**config.mk**
```make
export PLATFORM = asap7
export DESIGN_NAME = haze_frame_controller
export DESIGN_NICKNAME = d
export VERILOG_FILES = /design/src/rtl/haze_frame_controller.sv
export SDC_FILE = /design/constraint.sdc
export NUM_CORES = 1
export LEC_CHECK = 0
export ABC_AREA = 1
export BUFFER_PORTS_ARGS = -buffer_cell BUFx2_ASAP7_75t_R
export CAP_MARGIN = 30
export CORE_ASPECT_RATIO = 0.9
export CORE_UTILIZATION = 56
export CORNER = TC
export CTS_BUF_LIST = BUFx4_ASAP7_75t_R BUFx8_ASAP7_75t_R BUFx16f_ASAP7_75t_R
export DETAILED_ROUTE_END_ITERATION = 10
export PLACE_DENSITY = 0.82
export SLEW_MARGIN = 40
export SYNTH_ARGS = -nofsm -noshare
export SYNTH_HDL_FRONTEND = slang
export SYNTH_SLANG_ARGS = --single-unit
```
**constraint.sdc**
```tcl
# times in ps, capacitances in fF
create_clock -name clk -period 435 [get_ports clk]
set_clock_uncertainty 15 [all_clocks]
set_input_delay 87 -clock clk [delete_from_list [all_inputs] [get_ports clk]]
set_output_delay 87 -clock clk [all_outputs]
set_load 2 [all_outputs]
```
**src/rtl/haze_frame_controller.sv**
```systemverilog
// Frame sequencer for the two-pass dehaze pipeline: one pass estimates the
// atmospheric light, then the latched constants drive a second, recovery pass.
module haze_frame_controller #(
  parameter int IMG_W        = 512,
  parameter int IMG_H        = 512,
  parameter int ADDR_W       = 18,
  parameter int DRAIN_CYCLES = 2
) (
  input  logic              clk,
  input  logic              rst,
  input  logic              start,
  input  logic              stall,
  output logic              rd_en,
  output logic [ADDR_W-1:0] rd_addr,
  input  logic              win_valid,
  output logic              ale_clr,
  output logic              ale_valid,
  input  logic              ale_done,
  input  logic [7:0]        ale_a_r,
  input  logic [7:0]        ale_a_g,
  input  logic [7:0]        ale_a_b,
  input  logic [15:0]       ale_inv_r,
  input  logic [15:0]       ale_inv_g,
  input  logic [15:0]       ale_inv_b,
  output logic [7:0]        A_R,
  output logic [7:0]        A_G,
  output logic [7:0]        A_B,
  output logic [15:0]       Inv_A_R,
  output logic [15:0]       Inv_A_G,
  output logic [15:0]       Inv_A_B,
  output logic              params_valid,
  output logic              dehaze_valid,
  output logic              pass_id,
  output logic              busy,
  output logic              frame_done
);

  localparam int NPIX = IMG_W * IMG_H;
  localparam logic [ADDR_W-1:0] LAST_ADDR = ADDR_W'(NPIX - 1);
  localparam logic [ADDR_W:0]   NPIX_CNT  = (ADDR_W + 1)'(NPIX);
  localparam int SW = (DRAIN_CYCLES > 1) ? $clog2(DRAIN_CYCLES) : 1;
  localparam logic [SW-1:0] SETTLE_LAST = SW'((DRAIN_CYCLES > 0) ? (DRAIN_CYCLES - 1) : 0);

  localparam logic [3:0] S_IDLE     = 4'd0;
  localparam logic [3:0] S_CLR      = 4'd1;
  localparam logic [3:0] S_EST      = 4'd2;
  localparam logic [3:0] S_EST_WAIT = 4'd3;
  localparam logic [3:0] S_SETTLE   = 4'd4;
  localparam logic [3:0] S_LATCH    = 4'd5;
  localparam logic [3:0] S_RCV      = 4'd6;
  localparam logic [3:0] S_RCV_WAIT = 4'd7;
  localparam logic [3:0] S_DONE     = 4'd8;

  logic [3:0]        state_q, state_d;
  logic [ADDR_W-1:0] addr_q, addr_d;
  logic [ADDR_W:0]   win_cnt_q, win_cnt_d;
  logic [SW-1:0]     settle_q, settle_d;
  logic              done_seen_q, done_seen_d;
  logic              pv_q, pv_d;
  logic [71:0]       cst_q, cst_d;

  assign rd_en        = ((state_q == S_EST) || (state_q == S_RCV)) && !stall;
  assign rd_addr      = addr_q;
  assign ale_clr      = (state_q == S_CLR);
  assign ale_valid    = win_valid && ((state_q == S_EST) || (state_q == S_EST_WAIT));
  assign dehaze_valid = win_valid && ((state_q == S_RCV) || (state_q == S_RCV_WAIT));
  assign pass_id      = (state_q == S_LATCH) || (state_q == S_RCV) ||
                        (state_q == S_RCV_WAIT) || (state_q == S_DONE);
  assign busy         = (state_q != S_IDLE);
  assign frame_done   = (state_q == S_DONE);
  assign params_valid = pv_q;
  assign {A_R, A_G, A_B, Inv_A_R, Inv_A_G, Inv_A_B} = cst_q;

  // Next-state, address and counter logic
  always_comb begin
    state_d     = state_q;
    addr_d      = addr_q;
    win_cnt_d   = win_cnt_q;
    settle_d    = settle_q;
    done_seen_d = done_seen_q;
    pv_d        = pv_q;
    cst_d       = cst_q;

    if (rd_en) begin
      if (addr_q == LAST_ADDR) begin
        addr_d = {ADDR_W{1'b0}};
      end else begin
        addr_d = addr_q + ADDR_W'(1);
      end
    end else begin
      addr_d = addr_q;
    end

    // Saturating so a stray extra window cannot wrap past the frame size
    if (dehaze_valid && (win_cnt_q != NPIX_CNT)) begin
      win_cnt_d = win_cnt_q + (ADDR_W + 1)'(1);
    end else begin
      win_cnt_d = win_cnt_q;
    end

    case (state_q)
      S_IDLE: begin
        if (start) begin
          state_d = S_CLR;
          pv_d    = 1'b0;
        end else begin
          state_d = S_IDLE;
        end
      end
      S_CLR: begin
        addr_d      = {ADDR_W{1'b0}};
        win_cnt_d   = {(ADDR_W + 1){1'b0}};
        done_seen_d = 1'b0;
        state_d     = S_EST;
      end
      S_EST: begin
        // An early done must survive until the read pass finishes
        if (ale_done) begin
          done_seen_d = 1'b1;
        end else begin
          done_seen_d = done_seen_q;
        end
        if (rd_en && (addr_q == LAST_ADDR)) begin
          state_d = S_EST_WAIT;
        end else begin
          state_d = S_EST;
        end
      end
      S_EST_WAIT: begin
        if (ale_done || done_seen_q) begin
          settle_d = {SW{1'b0}};
          if (DRAIN_CYCLES == 0) begin
            state_d = S_LATCH;
          end else begin
            state_d = S_SETTLE;
          end
        end else begin
          state_d = S_EST_WAIT;
        end
      end
      S_SETTLE: begin
        if (settle_q == SETTLE_LAST) begin
          state_d = S_LATCH;
        end else begin
          settle_d = settle_q + SW'(1);
        end
      end
      S_LATCH: begin
        cst_d   = {ale_a_r, ale_a_g, ale_a_b, ale_inv_r, ale_inv_g, ale_inv_b};
        pv_d    = 1'b1;
        state_d = S_RCV;
      end
      S_RCV: begin
        if (rd_en && (addr_q == LAST_ADDR)) begin
          state_d = S_RCV_WAIT;
        end else begin
          state_d = S_RCV;
        end
      end
      S_RCV_WAIT: begin
        if (win_cnt_q == NPIX_CNT) begin
          state_d = S_DONE;
        end else begin
          state_d = S_RCV_WAIT;
        end
      end
      S_DONE: begin
        state_d = S_IDLE;
      end
      default: begin
        state_d = S_IDLE;
      end
    endcase
  end

  // State and datapath registers; rst is synchronous and wins over start
  always_ff @(posedge clk) begin
    if (rst) begin
      state_q     <= S_IDLE;
      addr_q      <= {ADDR_W{1'b0}};
      win_cnt_q   <= {(ADDR_W + 1){1'b0}};
      settle_q    <= {SW{1'b0}};
      done_seen_q <= 1'b0;
      pv_q        <= 1'b0;
      cst_q       <= 72'd0;
    end else begin
      state_q     <= state_d;
      addr_q      <= addr_d;
      win_cnt_q   <= win_cnt_d;
      settle_q    <= settle_d;
      done_seen_q <= done_seen_d;
      pv_q        <= pv_d;
      cst_q       <= cst_d;
    end
  end

endmodule

```
# After elaboration in Yosys (flattened, before gate mapping)
# Index checks and enable logic that the tools add are counted.
totals:
  register_bits: 116
  input_bits: 78
  out_inout_bits: 98
  wordCells: 62
classes:
  add_sub_neg: 3
  eq_ne: 15
  mux: 15
  n_reduce_logical: 22
ops:
  columns: ["op", "n"]
  rows:
  - ["$pmux W4 S8", 1]
  - ["$add A19 B1 Y19 const B", 1]
  - ["$eq A19 B19 Y1 const B", 1]
  - ["$ne A19 B19 Y1 const B", 1]
  - ["$add A18 B1 Y18 const B", 1]
  - ["$eq A18 B18 Y1 const B", 1]
  - ["$mux W18", 1]
  - ["$eq A4 B3 Y1 const B", 4]
  - ["$eq A4 B2 Y1 const B", 2]
  - ["$mux W4", 2]
  - ["$logic_or A1 B1 Y1", 7]
  - ["$mux W1", 7]
  - ["$ne A2 B2 Y1 const B", 3]
  - ["$pmux W1 S2", 3]
  - ["$reduce_and A2 Y1", 3]
  - ["$reduce_bool A2 Y1", 3]
  - ["$logic_and A1 B1 Y1", 5]
  - ["$eq A4 B1 Y1 const B", 1]
  - ["$eq A4 B4 Y1 const B", 1]
  - ["$logic_not A4 Y1", 1]
  - ["$reduce_bool A4 Y1", 1]
  - ["$mux W3", 1]
  - ["$ne A2 B1 Y1 const B", 1]
  - ["$reduce_or A2 Y1", 1]
  - ["2 further kinds", 2]

# Longest topological paths before layout
# Gate-level depths: netlist of the first run.
depth:
  ltp_word: 6
  mapped_depth: 10
  mapped_depth_nobuf: 9

# Worst setup path after synthesis of the first run
# OpenSTA, ideal clock, no wires.
synth_path:
  kind: "in2reg"
  start: "in stall"
  end: "reg addr_q[6] (netlist: rd_addr[6])"
  setup_time_ps: 21.1
  t_arrival_ps: 242.6
  required_ps: 398.9
  slack_ps: 156.3
  stages: 7
  n_path_buf: 1
  path_cell_list: "INVx1 AND4x2 BUFx4f AND3x1 NAND2x1 OR2x2 AOI21x1"
synth_between:
  elab_chain_len: 2
synth_rtl:
  columns: ["element", "line", "source"]
  rows:
  - ["start: declaration", "12", "input logic stall,"]
  - ["$logic_not A1 Y1", "62", "assign rd_en = ((state_q == S_EST) || (state_q == S_RCV)) && !stall;"]
  - ["$logic_and A1 B1 Y1", "62", null]
  - ["net rd_en", "13", "output logic rd_en,"]
  - ["end signal: assignment", "180", "addr_q <= {ADDR_W{1'b0}};"]
  - ["end signal: assignment", "188", "addr_q <= addr_d;"]
  - ["end: declaration", "55", "logic [ADDR_W-1:0] addr_q, addr_d;"]
# The timed path passes the listed nets, and every way through them passes these cells.
# A chain may end at the register's enable or synchronous reset.

# Worst setup path in the final report of the first run
layout_path:
  start: "reg state_q[0]"
  end: "out pass_id"
layout_between:
  elab_chain_len: 4
  elab_cells_between_ends: 7
  classes_between: "4 x eq/ne; 3 x reduce/logical"
layout_rtl:
  columns: ["element", "line", "source"]
  rows:
  - ["start: declaration", "54", "logic [3:0] state_q, state_d;"]
  - ["start signal: assignment", "187", "state_q <= state_d;"]
  - ["$eq A4 B3 Y1", "67", "assign pass_id = (state_q == S_LATCH) || (state_q == S_RCV) ||"]
  - ["$logic_or A1 B1 Y1 (2 in a row)", "67", null]
  - ["$logic_or A1 B1 Y1 *", "68", "(state_q == S_RCV_WAIT) || (state_q == S_DONE);"]
  - ["end: declaration", "33", "output logic pass_id,"]
# Mark *: on every way between the ends. The rest lies on a longest branch, timed or not.

==> results of run 1 <==
-- metal layers --
metal / vias to the layer above / wire length (microns)
M1: 2533 / -
M2: 3301 / 683
M3: 443 / 838
M4: 102 / 208
M5: 0 / 91
M6: 0 / 0
M7: - / 0
-- timing repair --
| action | CTS | global route |
|---|---|---|
| hold buffers | 75 | 0 |
| hold endpoints to repair | 74 | 0 |
| resized for setup | 0 | 0 |
-- sequential cells by signal, summed over array words and instances, names as in the netlist --
| register | flops |
|---|---|
| params_valid | 1 |
| settle_q | 1 |
| done_seen_q | 1 |
| state_q | 4 |
| win_cnt_q | 19 |
| rd_addr | 18 |
| cst_q | 72 |
-- per-stage QoR --
stage	worst slack, ps	util [%]	hold slack (ps)	std cells	total power [uW]
2_1_floorplan	156.3	-	40.17	639	363.0
3_3_place_gp	81.35	66.94	42.27	871	379.2
3_5_place_dp	75.61	66.94	43.20	871	379.7
4_1_cts	44.89	75.77	4.584	977	842.0
5_1_grt	38.11	76.23	2.173	979	858.5
6_report	48.34	76.23	6.681	979	840.2
-- logic make-up (layout without fill, tap and decap cells) --
group	after synthesis	in the layout
xor+xnor	2	2
flops	116	116
buf+inv	161	419
compound gates	211	211
simple gates	149	149
-- worst paths after layout --
| kind | to | cells past startpoint |
|---|---|---|
| worst max-delay path | pass_id | 4 |
| worst max register to register | win_cnt_q[16]$_SDFFE_PP0P_ | 7 |
| worst min-delay path | cst_q[69]$_SDFFE_PP0P_ | 3 |
| worst min register to register | win_cnt_q[4]$_SDFFE_PP0P_ | 1 |
-- critical path, cell delays in order (launching register included) --
cell and delay [ps]:
DFFHQNx1 67, AND2x2 36, AND3x1 32, OR2x2 23
BUFx2 20
-- cells in the final DEF, fill, tap and decap left out, types with 3 or more instances in the layout --
master / instances
BUFx4: 3
AND2x2: 22
AND3x1: 21
AO21x1: 15
BUFx2: 250
NOR2x1: 42
AND4x1: 4
NOR3x1: 8
OAI21x1: 11
OR4x1: 3
NAND3x1: 7
INVx2: 9
OR3x1: 4
DFFHQNx1: 116
BUFx16f: 19
AOI211x1: 3
INVx3: 6
AOI21x1: 21
BUFx6f: 3
OA21x2: 158
INVx1: 124
OR2x2: 4
NAND2x1: 28
-- cell type report --
cell class / instances / area (sq um)
tap: 82 / 2.391
clock inverter: 9 / 0.6124
inverter: 131 / 5.876
sequential: 116 / 33.83
fill: 634 / 32.82
multi-input combinational: 362 / 36.97
clock buffer: 22 / 6.109
timing repair buffer: 257 / 19.48
-- power by group --
group / total, uW / internal [uW] / switching [uW]
registers: 324 / 323 / 1.71
logic: 59.0 / 30.8 / 28.1
clock network: 457 / 305 / 151
total: 840 / 659 / 181
==> impl_metrics.json, run 1 <==
{
  "synth-compound-area-share_pct": 27.86,
  "clock-sinks": 116,
  "core_area_sq_um": 138.1,
  "top_usage_layer": "M2",
  "place_area_sq_um": 92.44,
  "post-cts-setup-buffers": 0,
  "p_leak_uw": 0.1130,
  "cp.required_ps": 333,
  "setup-tns-final_ps": 0,
  "synthAdderAreaFrac_pct": 0,
  "synthXorXnorAreaFrac_pct": 0.4054,
  "yosysTopAreaCellShare_pct": 42.75,
  "cts_tree": "built",
  "synth_flop_cell": "DFFHQNx1",
  "crit_type": "register to primary output",
  "root_buffer": "BUFx4",
  "worst_slew_pin_slew_ps": 115.7,
  "p_per_area_mw_per_mm2": 7982,
  "synth_nets": 717,
  "rows": 41,
  "syn_to_final_growth_pct": 33.04,
  "synth_comb_area_leader": "compound AO/OA/AOI/OAI gates",
  "vias_per_cell": 6.516,
  "hold_violations": 0,
  "fmax_mhz": 2586,
  "synthCells": 639,
  "use_m2_pct": 25.69,
  "start_util_pct": 57.30,
  "overflow": 0,
  "cts.clk_slew.worst_paths_ps": 13,
  "irDropWorstVdd_mv": 3.903,
  "reg2reg_slack_ps": 67,
  "grt_pass1_vias": 6121,
  "syn_area_sq_um": 79.13,
  "drt-total-wl_microns": 1821,
  "use_m3_pct": 22.14,
  "finalSetupViolations": 0,
  "relSlewSlack_pct": 63.83,
  "grt_use_m4_pct": 4.551,
  "io_pins": 176,
  "clk_path_buf_depth": 2,
  "die_h_microns": 13.28,
  "status": "completed",
  "synth_seq_cells": 116,
  "portBuffers": 175,
  "crit_path_start_kind": "register",
  "critPathLaunch": "state_q[0]$_SDFFE_PP0P_",
  "hold_class": "input port to register",
  "ant_nets": 0,
  "syn_area_per_cell_sq_um": 0.1238,
  "drv_slew": 0,
  "drive_gt1_share_pct": 54.52,
  "synth.distinct_cells": 32,
  "end_kind": "primary output",
  "antenna_cells": 0,
  "arrival_ps": 285,
  "min-delay-start": "ale_a_r[5]",
  "synth_warnings": 1,
  "grt_pass1_wl_microns": 2916,
  "wire_per_inst_microns": 1.860,
  "synth-simple-area-share_pct": 18.46,
  "die_x_microns": 14.53,
  "final_area_sq_um": 105.3,
  "synth_common_cells": "OA21x2, INVx1, DFFHQNx1",
  "route.detailed.drc": 0,
  "synth-seq-area-share_pct": 42.75,
  "maxCapViolCount": 0,
  "grt_max_degree": 74,
  "cts.htree.levels": 4,
  "dp_hpwl_microns": 1223,
  "globalplace.congestion": 0.5817,
  "cts_buffers": 17,
  "dr.pass1.iters": 4,
  "first_iter_violations": 143,
  "yosysMostFrequentCell": "OA21x2",
  "synth_area_leaders": "DFFHQNx1, OA21x2, INVx1",
  "cp_max_fo": 5,
  "insertion_delay_ps": 107,
  "fin_crit_sh_pct": 88.89,
  "vias": 6379,
  "async_flop_share_pct": 0,
  "yosysTopAreaCell": "DFFHQNx1",
  "rsz0062_at_grt": "false",
  "finalNetCount": 963,
  "grt_util_all_layers_pct": 11.59,
  "r2r-start": "win_cnt_q[0]$_SDFFE_PP0P_",
  "finalCriticalPeriod_ps": 386.7,
  "design.die.area_sq_um": 192.9
}
Power figures use the tool's default switching activity.
==> run 2, diff against run 1 <==
==> constraint.sdc (replaced) <==
# times in ps, capacitances in fF
create_clock -name clk -period 435 [get_ports clk]
set_clock_uncertainty 15 [all_clocks]
set_input_delay 65.25 -clock clk [delete_from_list [all_inputs] [get_ports clk]]
set_output_delay 65.25 -clock clk [all_outputs]
set_load 2 [all_outputs]
==> run 2 against run 1 <==
Effect of this change: final cell count up 8.4%; die area unchanged; combinational power up 23%; clock power up 11%; fmax up 4.6%; global-route usage up 1.4 points; non-clock buffer count up 81; via count up 8.7%; sequential power about the same; first-iteration DRC count up 4.9%; sequential cell count unchanged; cell area up 5.9%; largest cell class unchanged.
==> impl_metrics.json, run 2 (synthesis gave the netlist of run 1 again) <==
{
  "status": "completed",
  "fillers": 502,
  "post-cts-setup-buffers": 0,
  "multiInputGateArea_sq_um": 36.97,
  "overflow": 0,
  "start_util_pct": 57.30,
  "vias": 6935,
  "hold_violations": 0,
  "top_usage_layer": "M2",
  "io_pins": 176,
  "setup_ws_ps": 65.38,
  "p_leak_uw": 0.1181,
  "pre_cts_ws_ps": 110.2,
  "fin_util_pct": 80.73,
  "crit_path_start_kind": "register",
  "grt_pass1_vias": 6617,
  "relSlewSlack_pct": 63.71,
  "intPower_uw": 707.0,
  "antenna_cells": 0,
  "fin_crit_sh_pct": 84.97,
  "finalSetupViolations": 0,
  "drt-total-wl_microns": 2079,
  "cts_resized": 0,
  "hold_class": "input port to register",
  "maxCapViolCount": 0,
  "dp_hpwl_microns": 1220,
  "rsz0062_at_grt": "false",
  "drive_gt1_share_pct": 58.32,
  "setup-tns-final_ps": 0,
  "largest_reg_flops": 72,
  "grt_max_degree": 73,
  "globalplace.congestion": 0.5668,
  "end_kind": "primary output",
  "crit_type": "register to primary output",
  "comb_power_share_pct": 8.0,
  "cts_tree": "built",
  "dr.pass1.iters": 4,
  "hold_buffers": 150,
  "cp_max_fo": 5,
  "fmax_mhz": 2705,
  "route.detailed.drc": 0,
  "cts.htree.levels": 4,
  "syn_to_final_growth_pct": 40.89,
  "cts.clk_slew.worst_paths_ps": 15,
  "dp_cells": 871,
  "grt_use_m4_pct": 4.879,
  "first_iter_violations": 150,
  "cp.required_ps": 355,
  "netSwitchingPower_uw": 196.4,
  "pwr-share-seq_pct": 35.9,
  "use_m3_pct": 26.65,
  "p_sw_share_pct": 21.74,
  "clock-sinks": 116,
  "wire_per_inst_microns": 1.959,
  "rows": 41,
  "use_m2_pct": 27.51,
  "clkPwrFrac_pct": 56.1,
  "die_h_microns": 13.28,
  "final_common_cell": "BUFx2",
  "worst_slew_pin_slew_ps": 116.1,
  "finalCriticalPeriod_ps": 369.6,
  "reg2reg_slack_ps": 105,
  "instances_no_fill": 1061,
  "design.die.area_sq_um": 192.9,
  "die_x_microns": 14.53,
  "final_cell_mix": "BUFx2, OA21x2, INVx1",
  "arrival_ps": 289,
  "finalNetCount": 1044,
  "hold_depth": 4,
  "hold_ws_ps": 1.729,
  "portBuffers": 175,
  "largest-register": "cst_q",
  "core_area_sq_um": 138.1,
  "reg2regPathDepth": 8,
  "vias_per_cell": 6.536,
  "cts_buffers": 17,
  "irDropWorstVdd_mv": 3.897,
  "grt_pass1_wl_microns": 3221,
  "ant_nets": 0,
  "root_buffer": "BUFx4",
  "grt_util_all_layers_pct": 12.96,
  "seqCellArea_sq_um": 33.83,
  "drv_slew": 0,
  "p_per_area_mw_per_mm2": 8105,
  "insertion_delay_ps": 106,
  "clk_path_buf_depth": 2
}
==> run 2: worst paths after layout <==
kind / to / start
min: cst_q[26]$_SDFFE_PP0P_ / ale_inv_g[10]
max: pass_id / state_q[0]$_SDFFE_PP0P_
max reg2reg: win_cnt_q[4]$_SDFFE_PP0P_ / state_q[1]$_SDFFE_PP0P_
min reg2reg: win_cnt_q[4]$_SDFFE_PP0P_ / win_cnt_q[4]$_SDFFE_PP0P_
==> run 2: routing by layer <==
layer | vias to the layer above | wire length (microns)
M4 | 101 | 250
M1 | 2696 | -
M6 | 0 | 0
M7 | - | 0
M2 | 3591 | 711
M5 | 0 | 86
M3 | 547 | 1029
==> run 2: power by group through the flow <==
| stage | logic [uW] | registers (uW) | clock network (uW) |
|---|---|---|---|
| 2_1_floorplan | 29.9 | 333 | 0 |
| 3_3_place_gp | 46.0 | 333 | 0 |
| 3_5_place_dp | 46.7 | 333 | 0 |
| 4_1_cts | 69.7 | 324 | 507 |
| 5_1_grt | 75.4 | 324 | 521 |
| 6_report | 72.6 | 324 | 507 |
==> run 2: metrics by stage <==
step           area (sq um)  power, uW
2_1_floorplan         79.13      363.0
3_3_place_gp          92.44      379.2
3_5_place_dp          92.44      379.9
4_1_cts               110.9      900.5
5_1_grt               111.5      920.2
6_report              111.5      903.6
==> run 2: final cells by class <==
| type | count | share of cell area (%) |
|---|---|---|
| Clock inverter | 9 | 0.5885 |
| Tap cell | 82 | 2.145 |
| Clock buffer | 23 | 6.160 |
| Multi-Input combinational cell | 362 | 33.17 |
| Sequential cell | 116 | 30.34 |
| Timing Repair Buffer | 338 | 22.33 |
| Inverter | 131 | 5.271 |
==> run 2: critical path: stages (launching register included) <==
cell and delay [ps]:
DFFHQNx1 70, AND2x2 37, AND3x1 32, OR2x2 23, BUFx2 21
==> run 3, diff against run 2 <==
--- a/config.mk
+++ b/config.mk
@@ -5,15 +5,15 @@
 export SDC_FILE = /design/constraint.sdc
 export NUM_CORES = 1
 export LEC_CHECK = 0
-export ABC_AREA = 1
+export ABC_AREA = 0
 export BUFFER_PORTS_ARGS = -buffer_cell BUFx2_ASAP7_75t_R
 export CAP_MARGIN = 30
 export CORE_ASPECT_RATIO = 0.9
-export CORE_UTILIZATION = 56
+export CORE_UTILIZATION = 53
 export CORNER = TC
 export CTS_BUF_LIST = BUFx4_ASAP7_75t_R BUFx8_ASAP7_75t_R BUFx16f_ASAP7_75t_R
 export DETAILED_ROUTE_END_ITERATION = 10
-export PLACE_DENSITY = 0.82
+export PLACE_DENSITY = 0.79
 export SLEW_MARGIN = 40
 export SYNTH_ARGS = -nofsm -noshare
 export SYNTH_HDL_FRONTEND = slang
==> constraint.sdc (replaced) <==
# times in ps, capacitances in fF
create_clock -name clk -period 380 [get_ports clk]
set_clock_uncertainty 15 [all_clocks]
set_input_delay 57 -clock clk [delete_from_list [all_inputs] [get_ports clk]]
set_output_delay 57 -clock clk [all_outputs]
set_load 2 [all_outputs]
==> run 3 against run 2 <==
Effect of this change: utilization is 2.9 points lower; critical path depth fell by 1; synthesized cell count fell by 8.3%; worst hold slack better by 1.5 ps; register-to-register slack got worse by 67 ps; die area shrank 0.38%; final cell count decreased by 4.3%; non-clock buffer count up 16; sequential share of layout area is 1.1 points higher; largest cell class is now sequential cells; global-route usage is 0.83 points lower; highest routed layer unchanged.
==> impl_metrics.json, run 3 <==
{
  "status": "completed",
  "overflow": 0,
  "finalPower_uw": 992.2,
  "relSlewSlack_pct": 66.55,
  "synth_nets": 664,
  "wl_m3_microns": 932,
  "insertion_delay_ps": 108,
  "path_cells": "OR4x2 > INVx1 > BUFx2",
  "grt_util_all_layers_pct": 12.13,
  "fmax_mhz": 2692,
  "finalCriticalPeriod_ps": 371.4,
  "worst_path_max_delay_cell": "DFFHQNx1",
  "io_pins": 176,
  "clk_path_buf_depth": 2,
  "finalSetupViolations": 0,
  "hold_violations": 0,
  "intPower_uw": 787.0,
  "ant_nets": 0,
  "top_layer_used": "M5",
  "design.die.area_sq_um": 192.2,
  "first_iter_violations": 144,
  "synth_flop_cell": "DFFHQNx1",
  "cp_max_fo": 8,
  "portBuffers": 175,
  "start_util_pct": 53.99,
  "crit_type": "register to primary output",
  "dr.pass1.iters": 4,
  "yosysTopAreaCell": "DFFHQNx1",
  "end_kind": "primary output",
  "root_buffer": "BUFx4",
  "async_flop_share_pct": 0,
  "syn_area_sq_um": 74.55,
  "largest_reg_flops": 72,
  "drive_gt1_share_pct": 52.95,
  "yosysTopAreaCellShare_pct": 45.37,
  "grt_pass1_wl_microns": 3054,
  "p_leak_uw": 0.1110,
  "wire_per_inst_microns": 1.920,
  "synth_area_leaders": "DFFHQNx1, OA211x2, NAND2x1",
  "grt_pass1_vias": 6272,
  "largest-register": "cst_q",
  "pwr-share-seq_pct": 37.2,
  "synth-seq-area-share_pct": 45.37,
  "drt-total-wl_microns": 1949,
  "setup-tns-final_ps": 0,
  "maxCapViolCount": 0,
  "die_x_microns": 14.50,
  "cts_buffers": 17,
  "clock-sinks": 116,
  "cts.clk_slew.worst_paths_ps": 13,
  "syn_area_per_cell_sq_um": 0.1272,
  "synth_common_cells": "DFFHQNx1, INVx1, NAND2x1",
  "synthCells": 586,
  "final_common_cell": "BUFx2",
  "vias": 6690,
  "clkPwrFrac_pct": 55.8,
  "synth_seq_cells": 116,
  "m4_length_microns": 246,
  "cts.htree.levels": 4,
  "cp_num_buf_inv": 2,
  "grt_max_degree": 66,
  "cpPeakStageDelay_ps": 71,
  "hold_class": "input port to register",
  "rows": 41,
  "cp.required_ps": 308,
  "yosysMostFrequentCell": "DFFHQNx1",
  "antenna_cells": 0,
  "rsz0062_at_grt": "false",
  "globalplace.congestion": 0.5707,
  "drv_slew": 0,
  "synth_warnings": 1,
  "m2_length_microns": 688,
  "crit_family": "flip-flops",
  "p_per_area_mw_per_mm2": 9230,
  "comb_power_share_pct": 7.0,
  "route.detailed.drc": 0,
  "finalNetCount": 998,
  "fin_crit_sh_pct": 97.74,
  "cts_tree": "built",
  "die_h_microns": 13.25,
  "synth.distinct_cells": 26,
  "dp_hpwl_microns": 1152,
  "vias_per_cell": 6.591,
  "core_area_sq_um": 138.1,
  "crit_path_start_kind": "register",
  "worst_slew_pin_slew_ps": 107.1,
  "irDropWorstVdd_mv": 4.870,
  "syn_to_final_growth_pct": 44.20,
  "final_cell_mix": "BUFx2, DFFHQNx1, INVx1",
  "netSwitchingPower_uw": 205.1,
  "arrival_ps": 299,
  "p_sw_share_pct": 20.67
}
==> run 3: path summary, 6_finish.rpt <==
kind | startpoint | to | slack (ps) | cells past startpoint
hold reg to reg | rd_addr[16]$_SDFFE_PP0P_ | rd_addr[16]$_SDFFE_PP0P_ | 44 | 1
setup reg to reg | state_q[2]$_SDFFE_PP0P_ | cst_q[38]$_SDFFE_PP0P_ | 38 | 6
hold / removal | ale_a_b[2] | cst_q[50]$_SDFFE_PP0P_ | 3 | 4
setup / recovery | state_q[2]$_SDFFE_PP0P_ | dehaze_valid | 9 | 3
==> run 3: per-stage QoR <==
stage               setup WS (ps)  hold WS, ps  utilization, %  instance area (sq um)  instances
floorplan                   67.28        39.20               -                  74.55        586
global placement            53.22        41.15           63.86                  88.18        817
detailed placement          50.01        42.29           63.86                  88.18        817
CTS                         12.86       0.8502           77.21                  106.6       1003
global route               0.5858      0.06195           77.85                  107.5       1015
finish                      8.593        3.239           77.85                  107.5       1015
==> run 3: layer usage <==
layer	GRT usage [%]	vias up
M1	-	2610
M2	26.91	3446
M3	23.93	529
M4	4.718	105
M5	3.920	0
M6	0	0
M7	0	-
==> run 3: power groups by stage <==
stage / logic, uW / clock network [uW] / registers (uW)
after floorplan: 22.3 / 0 / 379
after global placement: 39.7 / 0 / 379
after detailed placement: 39.9 / 0 / 379
after CTS: 66.3 / 554 / 369
after global routing: 72.7 / 571 / 369
final: 69.8 / 553 / 369
==> run 3: kinds of logic after synthesis <==
kind of cell	synth area share (%)
buf+inv	10.35
xor+xnor	1.741
simple gates	25.56
compound gates	16.98
flops	45.37
==> run 3: cell type report <==
| class | instances | area, sq um |
|---|---|---|
| multi-input combinational | 322 | 33.02 |
| sequential | 116 | 33.83 |
| fill | 557 | 30.59 |
| inverter | 109 | 4.782 |
| clock inverter | 7 | 0.4666 |
| timing repair buffer | 354 | 26.30 |
| tap | 82 | 2.391 |
| clock buffer | 25 | 6.707 |
==> run 3: worst min-delay path, delay by kind of cell <==
family / cells / cell delay [ps]
compound gates: 1 / 30
buf+inv: 3 / 49
==> run 3: repair_timing <==
| item | in CTS | in global routing |
|---|---|---|
| setup buffers | 1 | 0 |
| endpoints found under the hold margin | 84 | 12 |
| hold buffers | 153 | 12 |
| endpoints found under the setup margin | 1 | 0 |
| gates resized for setup | 2 | 0 |
